This run uses the ASAP7 PDK with modified .lib files. The gates' delay, capacitance and power values were changed, so the results differ from those of the original ASAP7. The other PDK files (.lef, .gds, wire RC) are unchanged.

<file path="src/rtl/multicycle_alu_pkg.sv">
// Shared definitions for multicycle_alu: ALU-control OP encoding and FSM states.
package alu_pkg;

  localparam logic [2:0] OP_ADD = 3'b000;
  localparam logic [2:0] OP_SUB = 3'b001;
  localparam logic [2:0] OP_AND = 3'b010;
  localparam logic [2:0] OP_OR  = 3'b011;
  localparam logic [2:0] OP_SLT = 3'b100;
  localparam logic [2:0] OP_MUL = 3'b101;
  localparam logic [2:0] OP_DIV = 3'b110;
  localparam logic [2:0] OP_NOP = 3'b111;

  typedef enum logic [1:0] {
    S_IDLE = 2'd0,
    S_RUN  = 2'd1,
    S_FIN  = 2'd2
  } state_t;

  function automatic logic is_mul_div(input logic [2:0] op);
    return (op == OP_MUL) || (op == OP_DIV);
  endfunction

endpackage

</file>
<file path="src/rtl/multicycle_alu_seq_muldiv.sv">
// Iterative unsigned shift-add multiplier / restoring divider, one bit per cycle.
// hi_o (upper product / remainder) is a port only when ALU_HILO_EN is defined.
module seq_muldiv #(
  parameter int unsigned WIDTH = 32
) (
  input  logic             clk_i,
  input  logic             rst_ni,
  input  logic             load_i,
  input  logic             mode_div_i,
  input  logic [WIDTH-1:0] a_i,
  input  logic [WIDTH-1:0] b_i,
`ifdef ALU_HILO_EN
  output logic [WIDTH-1:0] hi_o,
`endif
  output logic [WIDTH-1:0] lo_o,
  output logic             done_o
);

  localparam int unsigned CW = $clog2(WIDTH);
  localparam logic [CW-1:0] LAST = CW'(WIDTH - 1);

  logic [WIDTH-1:0] hi_q, lo_q, opnd_q;
  logic [WIDTH-1:0] hi_step, lo_step;
  logic [CW-1:0]    cnt_q;
  logic             busy_q, div_q;
  logic [WIDTH:0]   sum, shifted;

  // lo/hi outputs are the result of the step in progress, so the final
  // iteration's value is available to the caller on the same edge.
  always_comb begin
    sum     = '0;
    shifted = '0;
    hi_step = hi_q;
    lo_step = lo_q;
    if (div_q) begin
      shifted = {hi_q, lo_q[WIDTH-1]};
      if (shifted >= {1'b0, opnd_q}) begin
        hi_step = shifted[WIDTH-1:0] - opnd_q;
        lo_step = {lo_q[WIDTH-2:0], 1'b1};
      end else begin
        hi_step = shifted[WIDTH-1:0];
        lo_step = {lo_q[WIDTH-2:0], 1'b0};
      end
    end else begin
      sum     = {1'b0, hi_q} + (lo_q[0] ? {1'b0, opnd_q} : '0);
      hi_step = sum[WIDTH:1];
      lo_step = {sum[0], lo_q[WIDTH-1:1]};
    end
  end

  assign done_o = busy_q && (cnt_q == LAST);
  assign lo_o   = lo_step;
`ifdef ALU_HILO_EN
  assign hi_o   = hi_step;
`endif

  always_ff @(posedge clk_i or negedge rst_ni) begin
    if (!rst_ni) begin
      hi_q   <= '0;
      lo_q   <= '0;
      opnd_q <= '0;
      cnt_q  <= '0;
      busy_q <= 1'b0;
      div_q  <= 1'b0;
    end else if (load_i) begin
      hi_q   <= '0;
      lo_q   <= mode_div_i ? a_i : b_i;
      opnd_q <= mode_div_i ? b_i : a_i;
      cnt_q  <= '0;
      busy_q <= 1'b1;
      div_q  <= mode_div_i;
    end else if (busy_q) begin
      hi_q  <= hi_step;
      lo_q  <= lo_step;
      cnt_q <= cnt_q + 1'b1;
      if (done_o) busy_q <= 1'b0;
    end
  end

endmodule

</file>
<file path="src/rtl/multicycle_alu.sv">
// EX-stage ALU: single-cycle add/sub/and/or/slt, iterative mul/div via seq_muldiv.
// Define ALU_HILO_EN to expose HI (upper product / remainder).
module multicycle_alu
  import alu_pkg::*;
#(
  parameter int unsigned WIDTH = 32
) (
  input  logic             CLK,
  input  logic             RST_N,
  input  logic             START,
  input  logic [2:0]       OP,
  input  logic [WIDTH-1:0] A,
  input  logic [WIDTH-1:0] B,
  output logic [WIDTH-1:0] RESULT,
  output logic             ZERO,
  output logic             BUSY,
  output logic             DONE,
`ifdef ALU_HILO_EN
  output logic [WIDTH-1:0] HI,
`endif
  output logic             DIV0
);

  state_t           state_q, state_d;
  logic [WIDTH-1:0] result_q, result_d;
  logic             zero_q, zero_d;
  logic             div0_q, div0_d;
`ifdef ALU_HILO_EN
  logic [WIDTH-1:0] hi_q, hi_d;
  logic [WIDTH-1:0] eng_hi;
`endif
  logic [WIDTH-1:0] eng_lo, alu_res;
  logic             eng_done, accept, b_zero, go_long;

  assign accept  = START && (state_q != S_RUN);
  assign b_zero  = (B == '0);
  // Divide-by-zero bypasses the engine and completes like a single-cycle op.
  assign go_long = accept && is_mul_div(OP) && !((OP == OP_DIV) && b_zero);

  seq_muldiv #(.WIDTH(WIDTH)) u_muldiv (
    .clk_i      (CLK),
    .rst_ni     (RST_N),
    .load_i     (go_long),
    .mode_div_i (OP == OP_DIV),
    .a_i        (A),
    .b_i        (B),
`ifdef ALU_HILO_EN
    .hi_o       (eng_hi),
`endif
    .lo_o       (eng_lo),
    .done_o     (eng_done)
  );

  always_comb begin
    case (OP)
      OP_ADD:  alu_res = A + B;
      OP_SUB:  alu_res = A - B;
      OP_AND:  alu_res = A & B;
      OP_OR:   alu_res = A | B;
      OP_SLT:  alu_res = {{(WIDTH-1){1'b0}}, ($signed(A) < $signed(B))};
      default: alu_res = '0;
    endcase
  end

  always_comb begin
    state_d  = state_q;
    result_d = result_q;
    zero_d   = zero_q;
    div0_d   = div0_q;
`ifdef ALU_HILO_EN
    hi_d     = hi_q;
`endif
    case (state_q)
      S_RUN: if (eng_done) state_d = S_FIN;
      default: begin
        if (!accept)      state_d = S_IDLE;
        else if (go_long) state_d = S_RUN;
        else              state_d = S_FIN;
      end
    endcase

    if (accept && !go_long) begin
      if (OP == OP_NOP) begin
        div0_d = 1'b0;
      end else if (OP == OP_DIV) begin
        result_d = '1;
        zero_d   = 1'b0;
        div0_d   = 1'b1;
`ifdef ALU_HILO_EN
        hi_d     = A;
`endif
      end else begin
        result_d = alu_res;
        zero_d   = (alu_res == '0);
        div0_d   = 1'b0;
      end
    end else if (eng_done) begin
      result_d = eng_lo;
      zero_d   = (eng_lo == '0);
      div0_d   = 1'b0;
`ifdef ALU_HILO_EN
      hi_d     = eng_hi;
`endif
    end
  end

  always_ff @(posedge CLK or negedge RST_N) begin
    if (!RST_N) begin
      state_q  <= S_IDLE;
      result_q <= '0;
      zero_q   <= 1'b1;
      div0_q   <= 1'b0;
`ifdef ALU_HILO_EN
      hi_q     <= '0;
`endif
    end else begin
      state_q  <= state_d;
      result_q <= result_d;
      zero_q   <= zero_d;
      div0_q   <= div0_d;
`ifdef ALU_HILO_EN
      hi_q     <= hi_d;
`endif
    end
  end

  assign RESULT = result_q;
  assign ZERO   = zero_q;
  assign DIV0   = div0_q;
  assign BUSY   = (state_q == S_RUN);
  assign DONE   = (state_q == S_FIN);
`ifdef ALU_HILO_EN
  assign HI     = hi_q;
`endif

endmodule

</file>
<file path="config.mk">
export PLATFORM = asap7
export DESIGN_NAME = multicycle_alu
export DESIGN_NICKNAME = d
export VERILOG_FILES = /design/src/rtl/multicycle_alu_pkg.sv /design/src/rtl/multicycle_alu_seq_muldiv.sv /design/src/rtl/multicycle_alu.sv
export SDC_FILE = /design/constraint.sdc
export NUM_CORES = 1
export LEC_CHECK = 0
export BUFFER_PORTS_ARGS = -buffer_cell BUFx4_ASAP7_75t_R
export CAP_MARGIN = 20
export CORE_MARGIN = 2
export CORE_UTILIZATION = 52
export CORNER = TC
export DETAILED_ROUTE_END_ITERATION = 6
export PLACE_DENSITY_LB_ADDON = 0.15
export SYNTH_ARGS = -nofsm -noshare
export SYNTH_HDL_FRONTEND = slang
export SYNTH_SLANG_ARGS = --single-unit
export TC_NLDM_LIB_FILES = /design/modified/asap7sc7p5t_AO_RVT_TT_nldm_211120.lib /design/modified/asap7sc7p5t_INVBUF_RVT_TT_nldm_220122.lib /design/modified/asap7sc7p5t_OA_RVT_TT_nldm_211120.lib /design/modified/asap7sc7p5t_SIMPLE_RVT_TT_nldm_211120.lib /design/modified/asap7sc7p5t_SEQ_RVT_TT_nldm_220123.lib
export TNS_END_PERCENT = 1
</file>
<file path="constraint.sdc">
# times in ps, capacitances in fF
create_clock -name CLK -period 510 [get_ports CLK]
set_clock_uncertainty 20 [all_clocks]
set_input_delay 25.5 -clock CLK [delete_from_list [all_inputs] [get_ports CLK]]
set_output_delay 25.5 -clock CLK [all_outputs]
set_load 5 [all_outputs]
</file>
<file path="asap7_excerpts/config.mk">
# From asap7/config.mk (excerpt)
# The design's config.mk overrides what is set with ?=.
export DONT_USE_CELLS          = *x1p*_ASAP7* *xp*_ASAP7*
export DONT_USE_CELLS          += SDF* ICG*
export PLACE_DENSITY ?= 0.60
export MIN_ROUTING_LAYER       ?= M2
export MIN_CLK_ROUTING_LAYER   ?= M4
export MAX_ROUTING_LAYER       ?= M7
</file>
<file path="asap7_excerpts/tech.lef">
# From asap7/lef/asap7_tech_1x_201209.lef (excerpt)
LAYER M2
  TYPE ROUTING ;
  DIRECTION HORIZONTAL ;
  WIDTH 0.018 ;
  PITCH 0.045 0.036 ;
END M2
LAYER M3
  TYPE ROUTING ;
  DIRECTION VERTICAL ;
  PITCH 0.036 ;
  WIDTH 0.018 ;
END M3
LAYER M4
  TYPE ROUTING ;
  DIRECTION HORIZONTAL ;
  PITCH 0.048 ;
  WIDTH 0.024 ;
END M4
LAYER M5
  TYPE ROUTING ;
  DIRECTION VERTICAL ;
  PITCH 0.048 ;
  WIDTH 0.024 ;
END M5
LAYER M6
  TYPE ROUTING ;
  DIRECTION HORIZONTAL ;
  PITCH 0.064 ;
  WIDTH 0.032 ;
END M6
LAYER M7
  TYPE ROUTING ;
  DIRECTION VERTICAL ;
  PITCH 0.064 ;
  WIDTH 0.032 ;
  TYPE ROUTING ;
  DIRECTION VERTICAL ;
END M7
# From asap7/lef/asap7sc7p5t_28_R_1x_220121a.lef (excerpt)
SITE asap7sc7p5t
  CLASS CORE ;
  SIZE 0.054 BY 0.270 ;
END asap7sc7p5t
</file>
<file path="asap7_excerpts/setRC.tcl">
# From asap7/setRC.tcl (excerpt)
# Resistance in kohm and capacitance in fF, per um of wire. Final timing uses extracted values instead.
set_layer_rc -layer M2 -resistance 4.62311E-02 -capacitance 1.84542E-01
set_layer_rc -layer M3 -resistance 3.63251E-02 -capacitance 1.53955E-01
set_layer_rc -layer M4 -resistance 2.03083E-02 -capacitance 1.89434E-01
set_layer_rc -layer M5 -resistance 1.93005E-02 -capacitance 1.71593E-01
set_layer_rc -layer M6 -resistance 1.18619E-02 -capacitance 1.76146E-01
set_layer_rc -layer M7 -resistance 1.25311E-02 -capacitance 1.47030E-01
set_wire_rc -signal -resistance 3.23151E-02 -capacitance 1.73323E-01
set_wire_rc -clock -resistance 5.13971E-02 -capacitance 1.44549E-01
</file>
<file path="asap7_excerpts/modified/cells.lib">
/* Modified .lib (not the original ASAP7 values) */
/* An excerpt, not the whole library; the values are the modified ones that the flow read. It holds,
   for a selection of cell families, the type with the most total area after synthesis of run 1.
   Some cells of the worst setup path after synthesis of run 1 are included. Some of that path's
   arcs have their delay table, with only the index points near the path's slews and loads. Of an
   arc's conditions, only those that set its delay on the path are kept. Further tables are
   examples, with their first few index points only. All files have the units and conditions of the
   first. Other cells, attributes and tables are omitted. */
/* /design/modified/asap7sc7p5t_AO_RVT_TT_nldm_211120.lib (modified) */
library (asap7sc7p5t_AO_RVT_TT_nldm_211120) {
  delay_model : table_lookup;
  capacitive_load_unit (1,ff);
  leakage_power_unit : "1pW";
  time_unit : "1ps";
  voltage_unit : "1V";
  nom_voltage : 0.7;
  lu_table_template (delay_template_7x7_x1) {
    variable_1 : input_net_transition;
    variable_2 : total_output_net_capacitance;
  }
  power_lut_template (power_template_7x7_x1) {
    variable_1 : input_transition_time;
    variable_2 : total_output_net_capacitance;
  }
  cell (AO21x1_ASAP7_75t_R) {
    area : 0.08748;
    leakage_power () {
      value : 173.506;
    }
    pin (Y) {
      direction : output;
      function : "(A1 * A2) + (B)";
      internal_power () {
        related_pin : "B";
        when : "(!A1 * !A2)";
        rise_power (power_template_7x7_x1) {
          index_1 ("5, 10");
          index_2 ("0.72, 1.44");
          values ( \
            "0.101072, 0.105126", \
            "0.096912, 0.100737" \
          );
        }
      }
    }
    pin (A1) {
      direction : input;
      capacitance : 0.683911;
      rise_capacitance : 0.683911;
      fall_capacitance : 0.673399;
    }
    pin (A2) {
      direction : input;
      capacitance : 0.701125;
      rise_capacitance : 0.701125;
      fall_capacitance : 0.70062;
    }
    pin (B) {
      direction : input;
      capacitance : 0.702007;
      rise_capacitance : 0.694347;
      fall_capacitance : 0.702007;
    }
  }
  cell (AOI22x1_ASAP7_75t_R) {
    area : 0.1458;
    pin (Y) {
      direction : output;
      function : "(!A1 * !B1) + (!A1 * !B2) + (!A2 * !B1) + (!A2 * !B2)";
      timing () {
        related_pin : "A2";
        timing_sense : negative_unate;
        timing_type : combinational;
        when : "(A1 * !B1 * B2)";
        cell_fall (delay_template_7x7_x1) {
          index_1 ("5, 10, 20");
          index_2 ("0.72, 1.44");
          values ( \
            "6.57012, 8.29975", \
            "7.77675, 9.5853", \
            "9.86669, 12.0466" \
          );
        }
      }
    }
    pin (A1) {
      direction : input;
      capacitance : 1.31764;
      rise_capacitance : 1.31764;
      fall_capacitance : 1.29604;
    }
    pin (A2) {
      direction : input;
      capacitance : 1.48273;
      rise_capacitance : 1.48265;
      fall_capacitance : 1.48273;
    }
    pin (B1) {
      direction : input;
      capacitance : 1.20227;
      rise_capacitance : 1.20227;
      fall_capacitance : 1.20111;
    }
    pin (B2) {
      direction : input;
      capacitance : 1.37926;
      rise_capacitance : 1.36203;
      fall_capacitance : 1.37926;
    }
  }
}
/* /design/modified/asap7sc7p5t_INVBUF_RVT_TT_nldm_220122.lib (modified) */
library (asap7sc7p5t_INVBUF_RVT_TT_nldm_211120) {
  lu_table_template (delay_template_7x7_x1) {
    variable_1 : input_net_transition;
    variable_2 : total_output_net_capacitance;
  }
  cell (BUFx2_ASAP7_75t_R) {
    area : 0.0729;
    leakage_power () {
      value : 147.34;
    }
    pin (Y) {
      direction : output;
      function : "A";
      timing () {
        related_pin : "A";
        timing_sense : positive_unate;
        timing_type : combinational;
        cell_fall (delay_template_7x7_x1) {
          index_1 ("20, 40");
          index_2 ("5.76, 11.52");
          values ( \
            "30.0946, 39.2884", \
            "36.3834, 45.518" \
          );
        }
      }
    }
    pin (A) {
      direction : input;
      capacitance : 0.715934;
      rise_capacitance : 0.715934;
      fall_capacitance : 0.715868;
    }
  }
  cell (INVx1_ASAP7_75t_R) {
    area : 0.04374;
    leakage_power () {
      value : 69.0644;
    }
    pin (Y) {
      direction : output;
      function : "!A";
      timing () {
        related_pin : "A";
        timing_sense : negative_unate;
        timing_type : combinational;
        cell_rise (delay_template_7x7_x1) {
          index_1 ("5, 10, 20");
          index_2 ("0.72, 1.44, 2.88");
          values ( \
            "5.18036, 7.38094, 11.6816", \
            "6.52452, 8.71193, 12.9847", \
            "8.6949, 11.4514, 15.8735" \
          );
        }
      }
    }
    pin (A) {
      direction : input;
      capacitance : 0.60133;
      rise_capacitance : 0.60133;
      fall_capacitance : 0.601058;
    }
  }
}
/* /design/modified/asap7sc7p5t_OA_RVT_TT_nldm_211120.lib (modified) */
library (asap7sc7p5t_OA_RVT_TT_nldm_211120) {
  lu_table_template (delay_template_7x7_x1) {
    variable_1 : input_net_transition;
    variable_2 : total_output_net_capacitance;
  }
  cell (OA211x2_ASAP7_75t_R) {
    area : 0.11664;
    leakage_power () {
      value : 185.382;
    }
    pin (Y) {
      direction : output;
      function : "(A1 * B * C) + (A2 * B * C)";
    }
    pin (A1) {
      direction : input;
      capacitance : 0.575949;
      rise_capacitance : 0.570085;
      fall_capacitance : 0.575949;
    }
    pin (A2) {
      direction : input;
      capacitance : 0.609951;
      rise_capacitance : 0.609648;
      fall_capacitance : 0.609951;
    }
    pin (B) {
      direction : input;
      capacitance : 0.464698;
      rise_capacitance : 0.464698;
      fall_capacitance : 0.457308;
    }
    pin (C) {
      direction : input;
      capacitance : 0.477256;
      rise_capacitance : 0.477256;
      fall_capacitance : 0.46711;
    }
  }
  cell (OA21x2_ASAP7_75t_R) {
    area : 0.10206;
    pin (Y) {
      direction : output;
      function : "(A1 * B) + (A2 * B)";
      timing () {
        related_pin : "A1";
        timing_sense : positive_unate;
        timing_type : combinational;
        cell_fall (delay_template_7x7_x1) {
          index_1 ("10, 20");
          index_2 ("1.44, 2.88, 5.76, 11.52");
          values ( \
            "21.3493, 24.3046, 29.1874, 37.7486", \
            "23.4943, 26.4461, 31.3319, 39.897" \
          );
        }
      }
    }
    pin (A1) {
      direction : input;
      capacitance : 0.654527;
      rise_capacitance : 0.645631;
      fall_capacitance : 0.654527;
    }
    pin (A2) {
      direction : input;
      capacitance : 0.690171;
      rise_capacitance : 0.68903;
      fall_capacitance : 0.690171;
    }
    pin (B) {
      direction : input;
      capacitance : 0.675732;
      rise_capacitance : 0.675732;
      fall_capacitance : 0.666831;
    }
  }
}
/* /design/modified/asap7sc7p5t_SIMPLE_RVT_TT_nldm_211120.lib (modified) */
library (asap7sc7p5t_SIMPLE_RVT_TT_nldm_211120) {
  lu_table_template (delay_template_7x7_x1) {
    variable_1 : input_net_transition;
    variable_2 : total_output_net_capacitance;
  }
  power_lut_template (power_template_7x7_x1) {
    variable_1 : input_transition_time;
    variable_2 : total_output_net_capacitance;
  }
  cell (AND2x2_ASAP7_75t_R) {
    area : 0.08748;
    leakage_power () {
      value : 118.331;
    }
    pin (Y) {
      direction : output;
      function : "(A * B)";
    }
    pin (A) {
      direction : input;
      capacitance : 0.521992;
      rise_capacitance : 0.521992;
      fall_capacitance : 0.507711;
    }
    pin (B) {
      direction : input;
      capacitance : 0.568428;
      rise_capacitance : 0.568107;
      fall_capacitance : 0.568428;
    }
  }
  cell (AND3x1_ASAP7_75t_R) {
    area : 0.08748;
    pin (Y) {
      direction : output;
      function : "(A * B * C)";
      timing () {
        related_pin : "C";
        timing_sense : positive_unate;
        timing_type : combinational;
        cell_rise (delay_template_7x7_x1) {
          index_1 ("20, 40");
          index_2 ("0.72, 1.44, 2.88");
          values ( \
            "23.9529, 27.3868, 33.3167", \
            "26.6227, 30.1409, 36.1598" \
          );
        }
      }
    }
    pin (A) {
      direction : input;
      capacitance : 0.636935;
      rise_capacitance : 0.63623;
      fall_capacitance : 0.636935;
    }
    pin (B) {
      direction : input;
      capacitance : 0.597256;
      rise_capacitance : 0.597256;
      fall_capacitance : 0.584389;
    }
    pin (C) {
      direction : input;
      capacitance : 0.596473;
      rise_capacitance : 0.596473;
      fall_capacitance : 0.582419;
    }
  }
  cell (FAx1_ASAP7_75t_R) {
    area : 0.20412;
    pin (CON) {
      direction : output;
      function : "(!A * !B) + (!A * !CI) + (!B * !CI)";
      timing () {
        related_pin : "B";
        timing_sense : negative_unate;
        timing_type : combinational;
        when : "(!A * CI)";
        cell_rise (delay_template_7x7_x1) {
          index_1 ("20, 40, 80");
          index_2 ("1.44, 2.88, 5.76");
          values ( \
            "16.7714, 22.9422, 35.1414", \
            "20.19, 26.3617, 38.5895", \
            "26.3444, 33.5716, 45.8969" \
          );
        }
      }
    }
    pin (SN) {
      direction : output;
      function : "(A * B * !CI) + (A * !B * CI) + (!A * B * CI) + (!A * !B * !CI)";
    }
    pin (A) {
      direction : input;
      capacitance : 2.21062;
      rise_capacitance : 2.20618;
      fall_capacitance : 2.21062;
    }
    pin (B) {
      direction : input;
      capacitance : 2.41602;
      rise_capacitance : 2.41499;
      fall_capacitance : 2.41602;
    }
    pin (CI) {
      direction : input;
      capacitance : 1.8083;
      rise_capacitance : 1.80568;
      fall_capacitance : 1.8083;
    }
  }
  cell (MAJx2_ASAP7_75t_R) {
    area : 0.13122;
    leakage_power () {
      value : 157.313;
    }
    pin (Y) {
      direction : output;
      function : "(A * B) + (A * C) + (B * C)";
    }
    pin (A) {
      direction : input;
      capacitance : 0.723118;
      rise_capacitance : 0.722677;
      fall_capacitance : 0.723118;
    }
    pin (B) {
      direction : input;
      capacitance : 1.36453;
      rise_capacitance : 1.35371;
      fall_capacitance : 1.36453;
    }
    pin (C) {
      direction : input;
      capacitance : 1.1604;
      rise_capacitance : 1.1604;
      fall_capacitance : 1.1594;
    }
  }
  cell (NAND2x1_ASAP7_75t_R) {
    area : 0.08748;
    leakage_power () {
      value : 82.112;
    }
    pin (Y) {
      direction : output;
      function : "(!A) + (!B)";
      timing () {
        related_pin : "A";
        timing_sense : negative_unate;
        timing_type : combinational;
        cell_rise (delay_template_7x7_x1) {
          index_1 ("5, 10");
          index_2 ("0.72, 1.44");
          values ( \
            "8.61299, 11.0733", \
            "10.0368, 12.5778" \
          );
        }
      }
    }
    pin (A) {
      direction : input;
      capacitance : 1.12881;
      rise_capacitance : 1.12881;
      fall_capacitance : 1.08753;
    }
    pin (B) {
      direction : input;
      capacitance : 1.12898;
      rise_capacitance : 1.12728;
      fall_capacitance : 1.12898;
    }
  }
  cell (NOR2x1_ASAP7_75t_R) {
    area : 0.08748;
    leakage_power () {
      value : 86.1659;
    }
    pin (Y) {
      direction : output;
      function : "(!A * !B)";
      timing () {
        related_pin : "A";
        timing_sense : negative_unate;
        timing_type : combinational;
        cell_rise (delay_template_7x7_x1) {
          index_1 ("5, 10, 20");
          index_2 ("0.72, 1.44, 2.88");
          values ( \
            "6.45732, 8.40936, 12.2549", \
            "7.50346, 9.4709, 13.3364", \
            "9.16443, 11.3537, 15.24" \
          );
        }
      }
    }
    pin (A) {
      direction : input;
      capacitance : 1.34182;
      rise_capacitance : 1.29142;
      fall_capacitance : 1.34182;
    }
    pin (B) {
      direction : input;
      capacitance : 1.36302;
      rise_capacitance : 1.36302;
      fall_capacitance : 1.35971;
    }
  }
  cell (OR2x2_ASAP7_75t_R) {
    area : 0.08748;
    leakage_power () {
      value : 117.145;
    }
    pin (Y) {
      direction : output;
      function : "(A) + (B)";
    }
    pin (A) {
      direction : input;
      capacitance : 0.456045;
      rise_capacitance : 0.445912;
      fall_capacitance : 0.456045;
    }
    pin (B) {
      direction : input;
      capacitance : 0.468688;
      rise_capacitance : 0.468688;
      fall_capacitance : 0.467603;
    }
  }
  cell (OR3x1_ASAP7_75t_R) {
    area : 0.08748;
    pin (Y) {
      direction : output;
      function : "(A) + (B) + (C)";
      timing () {
        related_pin : "A";
        timing_sense : positive_unate;
        timing_type : combinational;
        cell_fall (delay_template_7x7_x1) {
          index_1 ("10, 20, 40, 80");
          index_2 ("2.88, 5.76, 11.52");
          values ( \
            "27.5897, 35.419, 49.9462", \
            "29.7591, 37.594, 52.1466", \
            "34.0282, 41.842, 56.4188", \
            "40.4307, 48.5366, 63.2326" \
          );
        }
      }
    }
    pin (A) {
      direction : input;
      capacitance : 0.532358;
      rise_capacitance : 0.532358;
      fall_capacitance : 0.530471;
    }
    pin (B) {
      direction : input;
      capacitance : 0.497756;
      rise_capacitance : 0.487569;
      fall_capacitance : 0.497756;
    }
    pin (C) {
      direction : input;
      capacitance : 0.498013;
      rise_capacitance : 0.486876;
      fall_capacitance : 0.498013;
    }
  }
  cell (TIEHIx1_ASAP7_75t_R) {
    area : 0.04374;
    leakage_power () {
      value : 0.73654;
    }
    pin (H) {
      direction : output;
      function : "1";
    }
  }
  cell (XNOR2x2_ASAP7_75t_R) {
    area : 0.16038;
    leakage_power () {
      value : 267.287;
    }
    pin (Y) {
      direction : output;
      function : "(A * B) + (!A * !B)";
      timing () {
        related_pin : "B";
        timing_sense : negative_unate;
        timing_type : combinational;
        when : "!A";
        cell_rise (delay_template_7x7_x1) {
          index_1 ("10, 20");
          index_2 ("1.44, 2.88");
          values ( \
            "29.44, 32.6876", \
            "32.395, 35.6671" \
          );
        }
      }
      internal_power () {
        related_pin : "B";
        when : "!A";
        rise_power (power_template_7x7_x1) {
          index_1 ("5, 10, 20");
          index_2 ("1.44, 2.88, 5.76");
          values ( \
            "0.416237, 0.4229, 0.429446", \
            "0.412872, 0.419258, 0.425565", \
            "0.407917, 0.414303, 0.420968" \
          );
        }
      }
    }
    pin (A) {
      direction : input;
      capacitance : 0.982382;
      rise_capacitance : 0.978077;
      fall_capacitance : 0.982382;
    }
    pin (B) {
      direction : input;
      capacitance : 0.949751;
      rise_capacitance : 0.949751;
      fall_capacitance : 0.844128;
    }
  }
}
/* /design/modified/asap7sc7p5t_SEQ_RVT_TT_nldm_220123.lib (modified) */
library (asap7sc7p5t_SEQ_RVT_TT_nldm_220123) {
  lu_table_template (delay_template_7x7) {
    variable_1 : input_net_transition;
    variable_2 : total_output_net_capacitance;
  }
  power_lut_template (passive_power_template_7x1) {
    variable_1 : input_transition_time;
  }
  cell (DFFASRHQNx1_ASAP7_75t_R) {
    area : 0.37908;
    leakage_power () {
      value : 233.73;
    }
    pin (QN) {
      direction : output;
      function : "IQN";
      timing () {
        related_pin : "CLK";
        timing_sense : non_unate;
        timing_type : rising_edge;
        cell_fall (delay_template_7x7) {
          index_1 ("5, 10");
          index_2 ("0.72, 1.44");
          values ( \
            "44.4689, 49.413", \
            "45.9236, 50.8792" \
          );
        }
      }
    }
    pin (CLK) {
      direction : input;
      capacitance : 0.564737;
      rise_capacitance : 0.564737;
      fall_capacitance : 0.562537;
      internal_power () {
        when : "(!D * !RESETN * !SETN * !QN)";
        rise_power (passive_power_template_7x1) {
          index_1 ("5, 10, 20");
          values ( \
            "0.202931, 0.200722, 0.197013" \
          );
        }
      }
    }
    pin (D) {
      direction : input;
      capacitance : 0.685248;
      rise_capacitance : 0.685248;
      fall_capacitance : 0.681681;
    }
    pin (RESETN) {
      direction : input;
      capacitance : 0.902544;
      rise_capacitance : 0.902544;
      fall_capacitance : 0.899535;
    }
    pin (SETN) {
      direction : input;
      capacitance : 1.31693;
      rise_capacitance : 1.31423;
      fall_capacitance : 1.31693;
    }
    ff (IQN,IQNN) {
      clear : "!SETN";
      clocked_on : "CLK";
      next_state : "!D";
      preset : "!RESETN";
    }
  }
}
</file>
(results with the modified .lib)
* Cells and area after synthesis of run 1, for the excerpt's cell types
** Instances and area
- DFFASRHQNx1 :: number 139, total area 52.692 um^2
- XNOR2x2 :: number 132, total area 21.170 um^2
- AO21x1 :: number 232, total area 20.295 um^2
- AND2x2 :: number 228, total area 19.945 um^2
- NAND2x1 :: number 169, total area 14.784 um^2
- MAJx2 :: number 101, total area 13.253 um^2
- BUFx2 :: number 152, total area 11.081 um^2
- INVx1 :: number 237, total area 10.366 um^2
- OA211x2 :: number 81, total area 9.448 um^2
- AND3x1 :: number 101, total area 8.835 um^2
- OA21x2 :: number 86, total area 8.777 um^2
- NOR2x1 :: number 88, total area 7.698 um^2
- OR2x2 :: number 66, total area 5.774 um^2
- OR3x1 :: number 66, total area 5.774 um^2
- AOI22x1 :: number 16, total area 2.333 um^2
- FAx1 :: number 5, total area 1.021 um^2
- TIEHIx1 :: number 1, total area 0.044 um^2
- other types (30) :: number 464, total area 63.263 um^2
- all cells :: number 2364, total area 276.553 um^2

* Cell delays on the worst setup path before layout of run 1
OpenSTA, ideal clock, no wires.
** Launch
- Kind :: register to register
- Launch clock arrival :: 0.0 ps
** Arc by arc
- DFFASRHQNx1 :: arc CLK to QN, edge in and out rise to fall, slew at the input 0.0 ps, fanout 2, output load 1.43 fF, cell delay 47.9 ps
- BUFx2 :: arc A to Y, edge in and out fall to fall, slew at the input 23.5 ps, fanout 10, output load 9.73 fF, cell delay 37.5 ps
- BUFx2 :: arc A to Y, edge in and out fall to fall, slew at the input 34.5 ps, fanout 10, output load 10.55 fF, cell delay 42.3 ps
- BUFx2 :: arc A to Y, edge in and out fall to fall, slew at the input 37.2 ps, fanout 10, output load 11.02 fF, cell delay 43.8 ps
- BUFx2 :: arc A to Y, edge in and out fall to fall, slew at the input 38.6 ps, fanout 10, output load 7.19 fF, cell delay 38.2 ps
- OR3x1 :: arc A to Y, edge in and out fall to fall, slew at the input 27.1 ps, fanout 2, output load 3.00 fF, cell delay 31.6 ps
- FAx1 :: arc B to CON, edge in and out fall to rise, slew at the input 20.9 ps, fanout 4, output load 2.67 fF, cell delay 22.2 ps
- AND3x1 :: arc C to Y, edge in and out rise to rise, slew at the input 37.5 ps, fanout 2, output load 1.74 fF, cell delay 31.1 ps
- OA31x2 :: arc A3 to Y, edge in and out rise to rise, slew at the input 20.2 ps, fanout 2, output load 2.18 fF, cell delay 26.7 ps
- AOI22x1 :: arc A2 to Y, edge in and out rise to fall, slew at the input 14.2 ps, fanout 2, output load 1.31 fF, cell delay 10.3 ps
- OA21x2 :: arc A1 to Y, edge in and out fall to fall, slew at the input 16.3 ps, fanout 4, output load 3.95 fF, cell delay 27.5 ps
- OA21x2 :: arc A1 to Y, edge in and out fall to fall, slew at the input 16.7 ps, fanout 2, output load 1.63 fF, cell delay 23.2 ps
- OA21x2 :: arc A1 to Y, edge in and out fall to fall, slew at the input 10.2 ps, fanout 2, output load 1.56 fF, cell delay 21.6 ps
- OA22x2 :: arc B1 to Y, edge in and out fall to fall, slew at the input 10.0 ps, fanout 4, output load 3.12 fF, cell delay 26.8 ps
- OA211x2 :: arc A1 to Y, edge in and out fall to fall, slew at the input 14.9 ps, fanout 2, output load 1.43 fF, cell delay 28.9 ps
- OA22x2 :: arc B1 to Y, edge in and out fall to fall, slew at the input 13.2 ps, fanout 2, output load 1.97 fF, cell delay 25.1 ps
- XNOR2x2 :: arc B to Y, edge in and out fall to rise, slew at the input 11.7 ps, fanout 1, output load 0.70 fF, cell delay 28.3 ps
- AO21x1 :: arc A2 to Y, edge in and out rise to rise, slew at the input 9.3 ps, fanout 1, output load 0.69 fF, cell delay 14.6 ps
** End of the path
- Arrival :: 527.6 ps
- Required time :: 474.0 ps
- Setup slack :: -53.6 ps

(results with the modified .lib)
==> results by group, run 1 <==
Detailed routing
  • Sum of routed wire length over all layers: 7630 um
  • Mean routed wirelength per cell: 2.65 um
  • Routed wire length on M4: 894 um
  • Initial DRC Count: 802
  • Number of routed nets with antenna violations: 0
  • Drt first pass iters: 5
  • Total DRC errors in the routed layout: 0
  • Via density per instance: 8.26
  • M2 layer wirelength in the final routing: 2640 um
  • Detailed-route via count: 23.8k
  • Routed length on M3: 3850 um

Pwr
  • Switch share: 52.7%
  • Worst voltage drop across the vdd grid: 0.00548 V
  • Sequential share of power: 17.1%
  • Combinational Power Share: 72.9%
  • P_leak: 252 nW
  • Internal power: 0.00173 W
  • Power Dens Cells: 11,700 nW/um2
  • Total net switching power: 0.00193 W
  • Clock group share of total power: 10.0%

CTS
  • Post-CTS Hold Fix Bufs: 97
  • H-tree lvl count: 4
  • CTS tree: done
  • Total number of clock tree sinks: 139
  • Clock buffer count from CTS: 17
  • Buffers from clock root to sink, at most: 2
  • Library cell used as clock root buffer: BUFx8_ASAP7_75t_R
  • Insertion delay to the later sink of the worst-skew pair: 90 ps
  • Clock transition at the registers of the reported paths: 15 ps
  • Number of post-CTS setup repair buffers: 0

Yosys
  • Area share of the largest cell type after synthesis: 19.1%
  • Combinational family with the most area after synthesis: compound AO/OA/AOI/OAI gates
  • Number of distinct standard cells referenced by the synthesized netlist: 47
  • Average instance area after synthesis: 0.117 um2
  • Leading cell types by total area after synthesis: DFFASRHQNx1_ASAP7_75t_R 19%, XNOR2x2_ASAP7_75t_R 7.7%, AO21x1_ASAP7_75t_R 7.3%
  • Cell accounting for the most synthesized area: DFFASRHQNx1_ASAP7_75t_R
  • Commonest cells in the netlist: 237 x INVx1_ASAP7_75t_R, 232 x AO21x1_ASAP7_75t_R, 228 x AND2x2_ASAP7_75t_R
  • Simple-gate share of the synthesized area: 25.6%
  • Synthesis warning total: 1
  • Seq/Total Area, Yosys: 19.1%
  • Mapped Cells: 2,364
  • Dominant cell by count in the synthesized netlist: INVx1_ASAP7_75t_R
  • Adder-cell share of the synthesized area: 5.16%
  • Post-synthesis compound-gate area fraction: 31.3%
  • Share of flip-flops with an asynchronous set or reset: 100%
  • Syn Std Cell Area: 277 um2
  • Flops & latches, synth: 139
  • Dominant register cell in the synthesized netlist: DFFASRHQNx1_ASAP7_75t_R
  • Post-synthesis share of cell area spent on xor and xnor gates: 10.6%

Setup path
  • Start-to-end type of the worst setup path: flip-flop to flip-flop
  • Slowest-stage cell, CP: DFFASRHQNx1_ASAP7_75t_R
  • Required time at the worst-slack endpoint: 552 ps
  • Max incr delay on CP: 74 ps
  • Arrival time of data at the critical path endpoint: 531 ps
  • Worst Setup Start Kind: flip-flop
  • Crit end category: flip-flop
  • Cell chain of the critical path: INVx1 > AO22x1 > AO32x1 > OA21x2 > OA211x2 > OA21x2 > OR3x1 > AO221x1 > BUFx6f > AND2x2 > XNOR2x2 > OA211x2 > AOI211x1
  • Biggest fanout along the worst timing path: 37

Floorplanning
  • Initial Util: 53.0%
  • Die Span X: 27.1 um
  • Die height: 27.1 um
  • Placement Rows: 84
  • Number of ports placed on the die boundary: 106
  • DIE AREA: 732 um2
  • Core Box Area: 522 um2

STA
  • Number of setup violations in the final report: 0
  • Unrepaired setup endpoints after global routing: false
  • Min Clock Period, post-route: 488 ps
  • Final period util: 95.7%
  • Hold Vio Cnt, Final: 0
  • Worst-case headroom to the max-slew limit: 47.6%
  • Slew at the pin with the worst max-slew slack: 168 ps
  • Worst path setup slack after routing: 21.7 ps
  • Worst slack on hold paths: 0.963 ps
  • Max Freq: 2050 MHz
  • Number of pins with negative max-slew slack in the final report: 0

Global route
  • First-pass GRT wire length: 11,500 um
  • Maximum number of pins on one net before global-route repair: 75
  • Gr ovfl total: 0
  • Number of global-route vias before repair: 21.0k
  • GR Util All Layers: 12.2%

Hold path
  • Min-delay worst type: input port to flip-flop

Layout
  • Utilization after layout: 60.2%
  • Layout area overhead: 13.6%
  • # fillers: 2,846
  • Layout net count: 2,769
  • Sequential cell area: 52.7 um2
  • Antenna diode count: 0
  • Ratio of cells with drive above 1 in the final layout: 42.6%
  • Multi-input combinational cell area: 201 um2

Outcome
  • Outcome: finished, final reports clean

Run
  • Max-cap violation count: 0

Placement
  • Worst slack after detailed placement: -19.1 ps
  • Post-DP HPWL: 5940 um
  • I/O Buffers: 105
  • Weighted congestion at the end of routability-driven global placement: 0.628
## worst paths after layout
kind	end	slack (ps)	from	depth (start not counted)
setup / recovery	u_muldiv.hi_q[4]	22	u_muldiv.hi_q[2]	13
hold / removal	u_muldiv.opnd_q[17]	1	A[17]	5
setup reg to reg	u_muldiv.hi_q[4]	22	u_muldiv.hi_q[2]	13
hold reg to reg	RESULT[7]	28	RESULT[7]	1
max in group asynchronous	u_muldiv.lo_q[13]	383	RST_N	6
min in group asynchronous	ZERO	8	RST_N	6
## per-layer routing
layer  global-route usage [%]  vias to the layer above  share of wire [%]
M1                          -                     8779                  -
M2                       27.9                    13000                 35
M3                       26.0                     1837                 50
M4                       2.47                      176                 12
M5                       2.59                        0                3.2
M6                          0                        0                  0
M7                          0                        -                  0
## layout by cell type (no fill, tap or decap), types with 101 or more instances in the layout
cell,instances
DFFASRHQNx1_ASAP7_75t_R,139
INVx1_ASAP7_75t_R,236
NAND2x1_ASAP7_75t_R,169
AO21x1_ASAP7_75t_R,232
AND2x2_ASAP7_75t_R,228
BUFx3_ASAP7_75t_R,124
TIEHIx1_ASAP7_75t_R,139
MAJx2_ASAP7_75t_R,101
XNOR2x2_ASAP7_75t_R,132
AND3x1_ASAP7_75t_R,101
BUFx4_ASAP7_75t_R,105
## power groups by stage
stage | sequential, W | clock, W | combinational [W]
4_1_cts | 0.000624 | 0.000367 | 0.00266
5_1_grt | 0.000638 | 0.000379 | 0.00278
2_1_floorplan | 0.000576 | 0 | 0.00233
6_report | 0.000626 | 0.000366 | 0.00267
3_5_place_dp | 0.000629 | 0 | 0.00263
3_3_place_gp | 0.000625 | 0 | 0.00261
## sequential cells by signal, indices dropped and copies added (netlist names)
| name | count |
|---|---|
| RESULT | 32 |
| ZERO | 1 |
| u_muldiv.lo_q | 32 |
| u_muldiv.div_q | 1 |
| DIV0 | 1 |
| state_q | 2 |
| u_muldiv.cnt_q | 5 |
| u_muldiv.busy_q | 1 |
| u_muldiv.hi_q | 32 |
| u_muldiv.opnd_q | 32 |
## through the flow
step,cell area (um2),power (W),std cells,TNS [ps]
2_1_floorplan,283,0.00291,2502,-0.845
3_3_place_gp,298,0.00324,2746,-17.1
3_5_place_dp,298,0.00326,2746,-19.1
4_1_cts,314,0.00365,2875,0
5_1_grt,314,0.00380,2875,0
6_report,314,0.00366,2875,0
## worst max-delay path: cells and delay by family (launching register included)
kind            cells  cell delay (ps)
flops               1               74
simple gates        2               66
buf+inv             2               59
compound gates      8              203
xor+xnor            1               25
## cells by family (layout without fill, tap and decap cells)
kind of cell | count (synthesis) | after routing
AOI/OAI and AO/OA | 745 | 745
xor gates and xnor gates | 182 | 182
other | 1 | 139
and+or+nand+nor | 789 | 789
DFF | 139 | 139
buffers and inverters | 402 | 607
adders and majority gates | 106 | 106
## layout make-up
| class | instances | share of cell area (%) |
|---|---|---|
| multi-input combinational | 1822 | 64.0 |
| sequential | 139 | 16.8 |
| timing repair buffer | 338 | 9.73 |
| inverter | 237 | 3.31 |
| tie | 139 | 1.94 |
| clock buffer | 17 | 1.69 |
| tap | 168 | 1.56 |
| clock inverter | 15 | 1.01 |
Note: power is estimated with default switching activity, not from simulation.
==> run 2: changes to the inputs <==
BUFFER_PORTS_ARGS = default   (was -buffer_cell BUFx4_ASAP7_75t_R)
DONT_BUFFER_PORTS = 1   (was default)
PLACE_DENSITY = 0.72   (was default)
PLACE_DENSITY_LB_ADDON = default   (was 0.15)
(results with the modified .lib)
==> results by group, run 2 (synthesis results as in run 1) <==
Setup path
  • Cell chain of the critical path: BUFx6f > NOR2x1 > XNOR2x2 > AND2x2 > AND4x1 > INVx1 > OA21x2 > OA21x2 > OA22x2 > OA211x2 > OA22x2 > XNOR2x2 > AO21x1
  • Crit end category: flip-flop
  • Max incr delay on CP: 59 ps (-15 ps)
  • Slowest-stage cell, CP: DFFASRHQNx1_ASAP7_75t_R
  • Biggest fanout along the worst timing path: 46 (+24%)
  • Family with the most delay on the worst path: compound AO/OA/AOI/OAI gates
  • Required time at the worst-slack endpoint: 554 ps (about the same)
  • Start-to-end type of the worst setup path: flip-flop to flip-flop
  • Worst Setup Start Kind: flip-flop
  • Arrival time of data at the critical path endpoint: 525 ps (-5 ps)
  • Bufs and invs on worst path: 2 (unchanged)
  • Register-to-Register Setup Slack: 29 ps (+7 ps)

Floorplanning
  • Die height: 27.1 um (unchanged)
  • Number of ports placed on the die boundary: 106 (unchanged)
  • Initial Util: 53.0% (unchanged)
  • Placement Rows: 84 (unchanged)
  • Core Box Area: 522 um2 (unchanged)
  • Die Span X: 27.1 um (unchanged)
  • DIE AREA: 732 um2 (unchanged)

Pwr
  • P_leak: 247 nW (-2.3%)
  • Sequential share of power: 16.9% (-0.2 points)
  • Combinational Power Share: 73.1% (+0.2 points)
  • Switch share: 52.6% (-0.086 points)
  • Worst voltage drop across the vdd grid: 0.00446 V (-19%)
  • Total net switching power: 0.00192 W (-0.27%)
  • Power Dens Cells: 11,800 nW/um2 (+0.92%)
  • Internal power: 0.00173 W (about the same)
  • Clock group share of total power: 10.0% (about the same)
  • Power, Total: 0.00366 W (-0.11%)

Placement
  • Weighted congestion at the end of routability-driven global placement: 0.606 (-3.4%)
  • Post-DP HPWL: 5880 um (-0.95%)
  • I/O Buffers: 0 (-100%)

Detailed routing
  • Mean routed wirelength per cell: 2.76 um (+4.0%)
  • Detailed-route via count: 24.6k (+3.5%)
  • Total DRC errors in the routed layout: 1 (+1)
  • Initial DRC Count: 683 (-15%)
  • Via density per instance: 8.48 (+2.7%)
  • Sum of routed wire length over all layers: 8000 um (+4.9%)
  • Drt first pass iters: 7 (+2)
  • Number of routed nets with antenna violations: 0 (unchanged)

CTS
  • Library cell used as clock root buffer: BUFx8_ASAP7_75t_R
  • Insertion delay to the later sink of the worst-skew pair: 87 ps (-2 ps)
  • Buffers from clock root to sink, at most: 2 (unchanged)
  • H-tree lvl count: 4 (unchanged)
  • Post-CTS Hold Fix Bufs: 297 (+210%)
  • Total number of clock tree sinks: 139 (unchanged)
  • Clock transition at the registers of the reported paths: 14 ps (about the same)
  • Clock buffer count from CTS: 17 (unchanged)
  • Number of post-CTS setup repair buffers: 0 (unchanged)
  • CTS tree: done

Global route
  • Number of global-route vias before repair: 21.5k (+2.4%)
  • GR Util All Layers: 12.7% (+0.42 points)
  • First-pass GRT wire length: 11,900 um (+3.0%)
  • Maximum number of pins on one net before global-route repair: 102 (+36%)
  • Gr ovfl total: 0 (unchanged)

Run
  • Max-cap violation count: 0 (unchanged)

Outcome
  • Outcome: finished, violations left
  • Violated checks: DRC

STA
  • Slew at the pin with the worst max-slew slack: 264 ps (+96.2 ps)
  • Worst slack on hold paths: 3.16 ps (+2.20 ps)
  • Hold Vio Cnt, Final: 0 (unchanged)
  • Final period util: 94.4% (-1.3 points)
  • Final-layout setup total negative slack: 0 ps (unchanged)
  • Worst-case headroom to the max-slew limit: 17.5% (-30 points)
  • Unrepaired setup endpoints after global routing: false
  • Min Clock Period, post-route: 481 ps (-6.87 ps)
  • Max Freq: 2080 MHz (+1.4%)
  • Number of pins with negative max-slew slack in the final report: 0 (unchanged)
  • Number of setup violations in the final report: 0 (unchanged)

Layout
  • Ratio of cells with drive above 1 in the final layout: 43.1% (+0.50 points)
  • Layout net count: 2,793 (+0.87%)
  • Most frequent cells in the layout: 297 x BUFx2_ASAP7_75t_R, 236 x INVx1_ASAP7_75t_R, 232 x AO21x1_ASAP7_75t_R
  • Most common library cell in the layout ignoring fill and taps: BUFx2_ASAP7_75t_R
  • Antenna diode count: 0 (unchanged)
  • Layout area overhead: 12.4%

Hold path
  • Min-delay worst type: input port to flip-flop
run 2: cell types whose count changed in the layout (fill, tap and decap cells not counted), sizes merged:
cell,delta
BUF,+26
INV,+1
CKINVDC,-3
run 2: worst register-to-register path, delay by kind of cell (launching register included):
kind                   cells  stage delay (ps)
AO/OA/AOI/OAI              6              153
XOR/XNOR                   2               70
buffers and inverters      2               43
flip-flops                 1               59
AND/OR/NAND/NOR            3              115
run 2: per-stage QoR:
stage | instance area, um2 | cells | utilization [%] | setup slack [ps]
floorplan | 283 | 2502 | - | -0.845
global placement | 281 | 2568 | 53.8 | 11.3
detailed placement | 281 | 2568 | 53.8 | 11.4
CTS | 311 | 2897 | 59.6 | 36.3
global route | 311 | 2899 | 59.6 | 24.5
finish | 311 | 2899 | 59.6 | 28.6
run 2: final timing paths:
check	depth (start not counted)	startpoint	end
setup / recovery	13	u_muldiv.lo_q[0]	u_muldiv.hi_q[29]
hold / removal	6	B[15]	RESULT[18]
setup reg to reg	13	u_muldiv.lo_q[0]	u_muldiv.hi_q[29]
hold reg to reg	1	RESULT[10]	RESULT[10]
max in group asynchronous	6	RST_N	ZERO
min in group asynchronous	6	RST_N	u_muldiv.cnt_q[0]
run 2: final cells by class:
| class | count | area (um2) |
|---|---|---|
| Fill cell | 2728 | 211 |
| Multi-Input combinational cell | 1822 | 201 |
| Sequential cell | 139 | 52.7 |
| Timing Repair Buffer | 362 | 27.9 |
| Inverter | 237 | 10.4 |
| Tie cell | 139 | 6.08 |
| Clock buffer | 19 | 5.66 |
| Tap cell | 168 | 4.90 |
| Clock inverter | 13 | 2.29 |
run 2: layer usage:
metal | vias to the layer above | global-route usage [%] | routed length (um)
M4 | 244 | 3.09 | 1190
M2 | 13300 | 27.5 | 2430
M7 | - | 0 | 0
M1 | 8828 | - | -
M5 | 2 | 3.44 | 341
M6 | 0 | 0 | 2
M3 | 2185 | 27.1 | 4030
run 2: power groups by stage:
stage          clock [W]  combinational, W  sequential [W]
2_1_floorplan          0           0.00233        0.000576
3_3_place_gp           0           0.00251        0.000616
3_5_place_dp           0           0.00254        0.000620
4_1_cts         0.000364           0.00265        0.000617
5_1_grt         0.000375           0.00278        0.000631
6_report        0.000364           0.00267        0.000619
==> run 3: changes to the inputs <==
CORE_UTILIZATION = 42   (was 52)
PLACE_DENSITY = 0.61   (was 0.72)
SYNTH_HIERARCHICAL = 1   (was default)
SYNTH_MINIMUM_KEEP_SIZE = 0   (was default)
(results with the modified .lib)
==> results by group, run 3 <==
Outcome
  • Outcome: finished, final reports clean

Placement
  • Weighted congestion at the end of routability-driven global placement: 0.647 (+6.8%)
  • I/O Buffers: 0 (unchanged)
  • Count of placed standard cells including taps: 2,849 (+11%)
  • Post-DP HPWL: 7060 um (+20%)
  • Worst slack after detailed placement: 10.8 ps (-0.575 ps)

Setup path
  • Biggest fanout along the worst timing path: 5 (-89%)
  • Critical Path Most Common Cell: OR4x1_ASAP7_75t_R
  • Slowest-stage cell, CP: DFFASRHQNx1_ASAP7_75t_R
  • Bufs and invs on worst path: 0 (-2)
  • Start-to-end type of the worst setup path: flip-flop to flip-flop
  • Family with the most delay on the worst path: simple AND/OR/NAND/NOR gates
  • Worst Setup Start Kind: flip-flop
  • Required time at the worst-slack endpoint: 558 ps (+5 ps)
  • Max incr delay on CP: 73 ps (+13 ps)
  • Register-to-Register Setup Slack: 7 ps (-22 ps)
  • Arrival time of data at the critical path endpoint: 552 ps (+26 ps)
  • Cell chain of the critical path: XNOR2x1 > AND2x2 > AND2x2 > AND3x1 > AO222x2 > AO221x2 > OR3x1 > OA21x2 > OR4x1 > OR5x1 > OR5x1 > OR4x1 > OR4x1 > OAI21x1 > AO31x2
  • Crit end category: flip-flop

CTS
  • H-tree lvl count: 4 (unchanged)
  • Clock buffer count from CTS: 17 (unchanged)
  • Total number of clock tree sinks: 139 (unchanged)
  • Clock transition at the registers of the reported paths: 16 ps (+2 ps)
  • Insertion delay to the later sink of the worst-skew pair: 90 ps (+2 ps)
  • Library cell used as clock root buffer: BUFx8_ASAP7_75t_R
  • CTS tree: done
  • Buffers from clock root to sink, at most: 2 (unchanged)

Detailed routing
  • Total DRC errors in the routed layout: 0 (-1)
  • Drt first pass iters: 4 (-3)
  • Mean routed wirelength per cell: 3.06 um (+11%)
  • M2 layer wirelength in the final routing: 3290 um (+35%)
  • Via density per instance: 8.55 (+0.81%)
  • Routed length on M3: 4940 um (+23%)
  • Initial DRC Count: 824 (+21%)
  • Number of routed nets with antenna violations: 0 (unchanged)
  • Detailed-route via count: 27.4k (+11%)
  • Routed wire length on M4: 1160 um (-2.7%)
  • Sum of routed wire length over all layers: 9820 um (+23%)

STA
  • Final-layout setup total negative slack: 0 ps (unchanged)
  • Worst slack on hold paths: 4.00 ps (+0.840 ps)
  • Number of setup violations in the final report: 0 (unchanged)
  • Number of pins with negative max-slew slack in the final report: 0 (unchanged)
  • Worst-case headroom to the max-slew limit: 9.36% (-8.1 points)
  • Min Clock Period, post-route: 503 ps (+21.8 ps)
  • Worst path setup slack after routing: 6.73 ps (-21.8 ps)
  • Unrepaired setup endpoints after global routing: false
  • Slew at the pin with the worst max-slew slack: 290 ps (+26.0 ps)
  • Max Freq: 1990 MHz (-4.3%)
  • Final period util: 98.7% (+4.3 points)
  • Hold Vio Cnt, Final: 0 (unchanged)

Yosys
  • Dominant register cell in the synthesized netlist: DFFASRHQNx1_ASAP7_75t_R
  • Average instance area after synthesis: 0.118 um2 (+0.45%)
  • Mapped Cells: 2,550 (+7.9%)
  • Dominant cell by count in the synthesized netlist: AO21x1_ASAP7_75t_R
  • Commonest cells in the netlist: 252 x AO21x1_ASAP7_75t_R, 244 x INVx1_ASAP7_75t_R, 209 x AND2x2_ASAP7_75t_R
  • Cell accounting for the most synthesized area: DFFASRHQNx1_ASAP7_75t_R
  • Number of distinct standard cells referenced by the synthesized netlist: 49 (+4.3%)
  • Syn Std Cell Area: 300 um2 (+8.4%)
  • Synthesis warning total: 33 (+32)
  • Leading cell types by total area after synthesis: DFFASRHQNx1_ASAP7_75t_R 18%, XNOR2x2_ASAP7_75t_R 7.8%, AO21x1_ASAP7_75t_R 7.4%
  • Seq/Total Area, Yosys: 17.6% (-1.5 points)
  • Area share of the largest cell type after synthesis: 17.6% (-1.5 points)
  • Flops & latches, synth: 139 (unchanged)
  • Share of flip-flops with an asynchronous set or reset: 100% (unchanged)

Floorplanning
  • DIE AREA: 943 um2 (+29%)
  • Number of ports placed on the die boundary: 106 (unchanged)
  • Initial Util: 42.5% (-10 points)
  • Die height: 30.7 um (+13%)
  • Core Box Area: 704 um2 (+35%)
  • Die Span X: 30.7 um (+13%)
  • Placement Rows: 98 (+17%)

Global route
  • First-pass GRT wire length: 14,100 um (+19%)
  • Maximum number of pins on one net before global-route repair: 103 (+0.98%)
  • Number of global-route vias before repair: 23.9k (+11%)
  • GR Util All Layers: 12.1% (-0.56 points)
  • Gr ovfl total: 0 (unchanged)

Layout
  • Layout area overhead: 13.5%
  • Antenna diode count: 0 (unchanged)
  • Ratio of cells with drive above 1 in the final layout: 46.3% (+3.2 points)
  • Most frequent cells in the layout: 315 x BUFx2_ASAP7_75t_R, 252 x AO21x1_ASAP7_75t_R, 242 x INVx1_ASAP7_75t_R
  • Most common library cell in the layout ignoring fill and taps: BUFx2_ASAP7_75t_R
  • Non-filler cells, final: 3,205 (+11%)
  • # fillers: 3,766 (+38%)
  • Layout net count: 3,021 (+8.2%)

Pwr
  • Power Dens Cells: 11,500 nW/um2 (-1.8%)
  • P_leak: 279 nW (+13%)
  • Worst voltage drop across the vdd grid: 0.00500 V (+12%)
  • Power, Total: 0.00393 W (+7.5%)

Hold path
  • Min-delay worst type: input port to flip-flop

Run
  • Max-cap violation count: 0 (unchanged)
## run 3: layer usage
layer / global-route usage [%] / share of wire (%)
M4: 2.83 / 12
M3: 25.7 / 50
M7: 0 / 0.010
M2: 26.4 / 34
M6: 0 / 0.041
M5: 3.65 / 4.3
## run 3: worst paths after layout
kind	end	depth (start not counted)	startpoint
min	ZERO	7	A[28]
min in group asynchronous	u_muldiv/hi_q[9]	6	RST_N
max	ZERO	15	u_muldiv/hi_q[9]
max in group asynchronous	RESULT[28]	6	RST_N
min reg2reg	u_muldiv/cnt_q[1]	2	u_muldiv/cnt_q[1]
max reg2reg	ZERO	15	u_muldiv/hi_q[9]
## run 3: layout make-up
type	count	area, um2	area share (%)
clock buffer	18	5.48	1.61
clock inverter	14	3.27	0.960
inverter	245	10.8	3.18
multi-input combinational	1981	221	65.1
sequential	139	52.7	15.5
tap	246	7.17	2.11
tie	139	6.08	1.79
timing repair buffer	423	33.3	9.78
## run 3: worst min-delay path, stage by stage
cell                delay [ps]
INVx1_ASAP7_75t_R            7
OR3x1_ASAP7_75t_R           11
AO32x1_ASAP7_75t_R          17
OA22x2_ASAP7_75t_R          18
OR5x1_ASAP7_75t_R           17
NOR3x1_ASAP7_75t_R          11
AO31x2_ASAP7_75t_R          15
## run 3: timing repair
action	4_1_cts	5_1_grt
hold buffers	317	1
setup endpoints to repair	0	1
setup buffers	0	6
hold endpoints to repair	235	1
## run 3: logic make-up after synthesis
kind of cell	share of synthesized area [%]
buf+inv	8.54
compound gates	34.1
fa+ha+maj	3.71
flops	17.6
other cells	0.0292
xor+xnor	11.3
simple gates	24.7
## run 3: power by group
| group | total (W) | internal [W] | switching, W |
|---|---|---|---|
| Sequential | 0.000554 | 0.000414 | 0.000141 |
| Combinational | 0.00299 | 0.00130 | 0.00169 |
| Clock | 0.000381 | 0.000159 | 0.000222 |
## run 3: stage by stage
step,area [um2],util [%]
CTS,340,48.2
global placement,307,43.6
floorplan,307,-
global route,340,48.3
finish,340,48.3
detailed placement,307,43.6
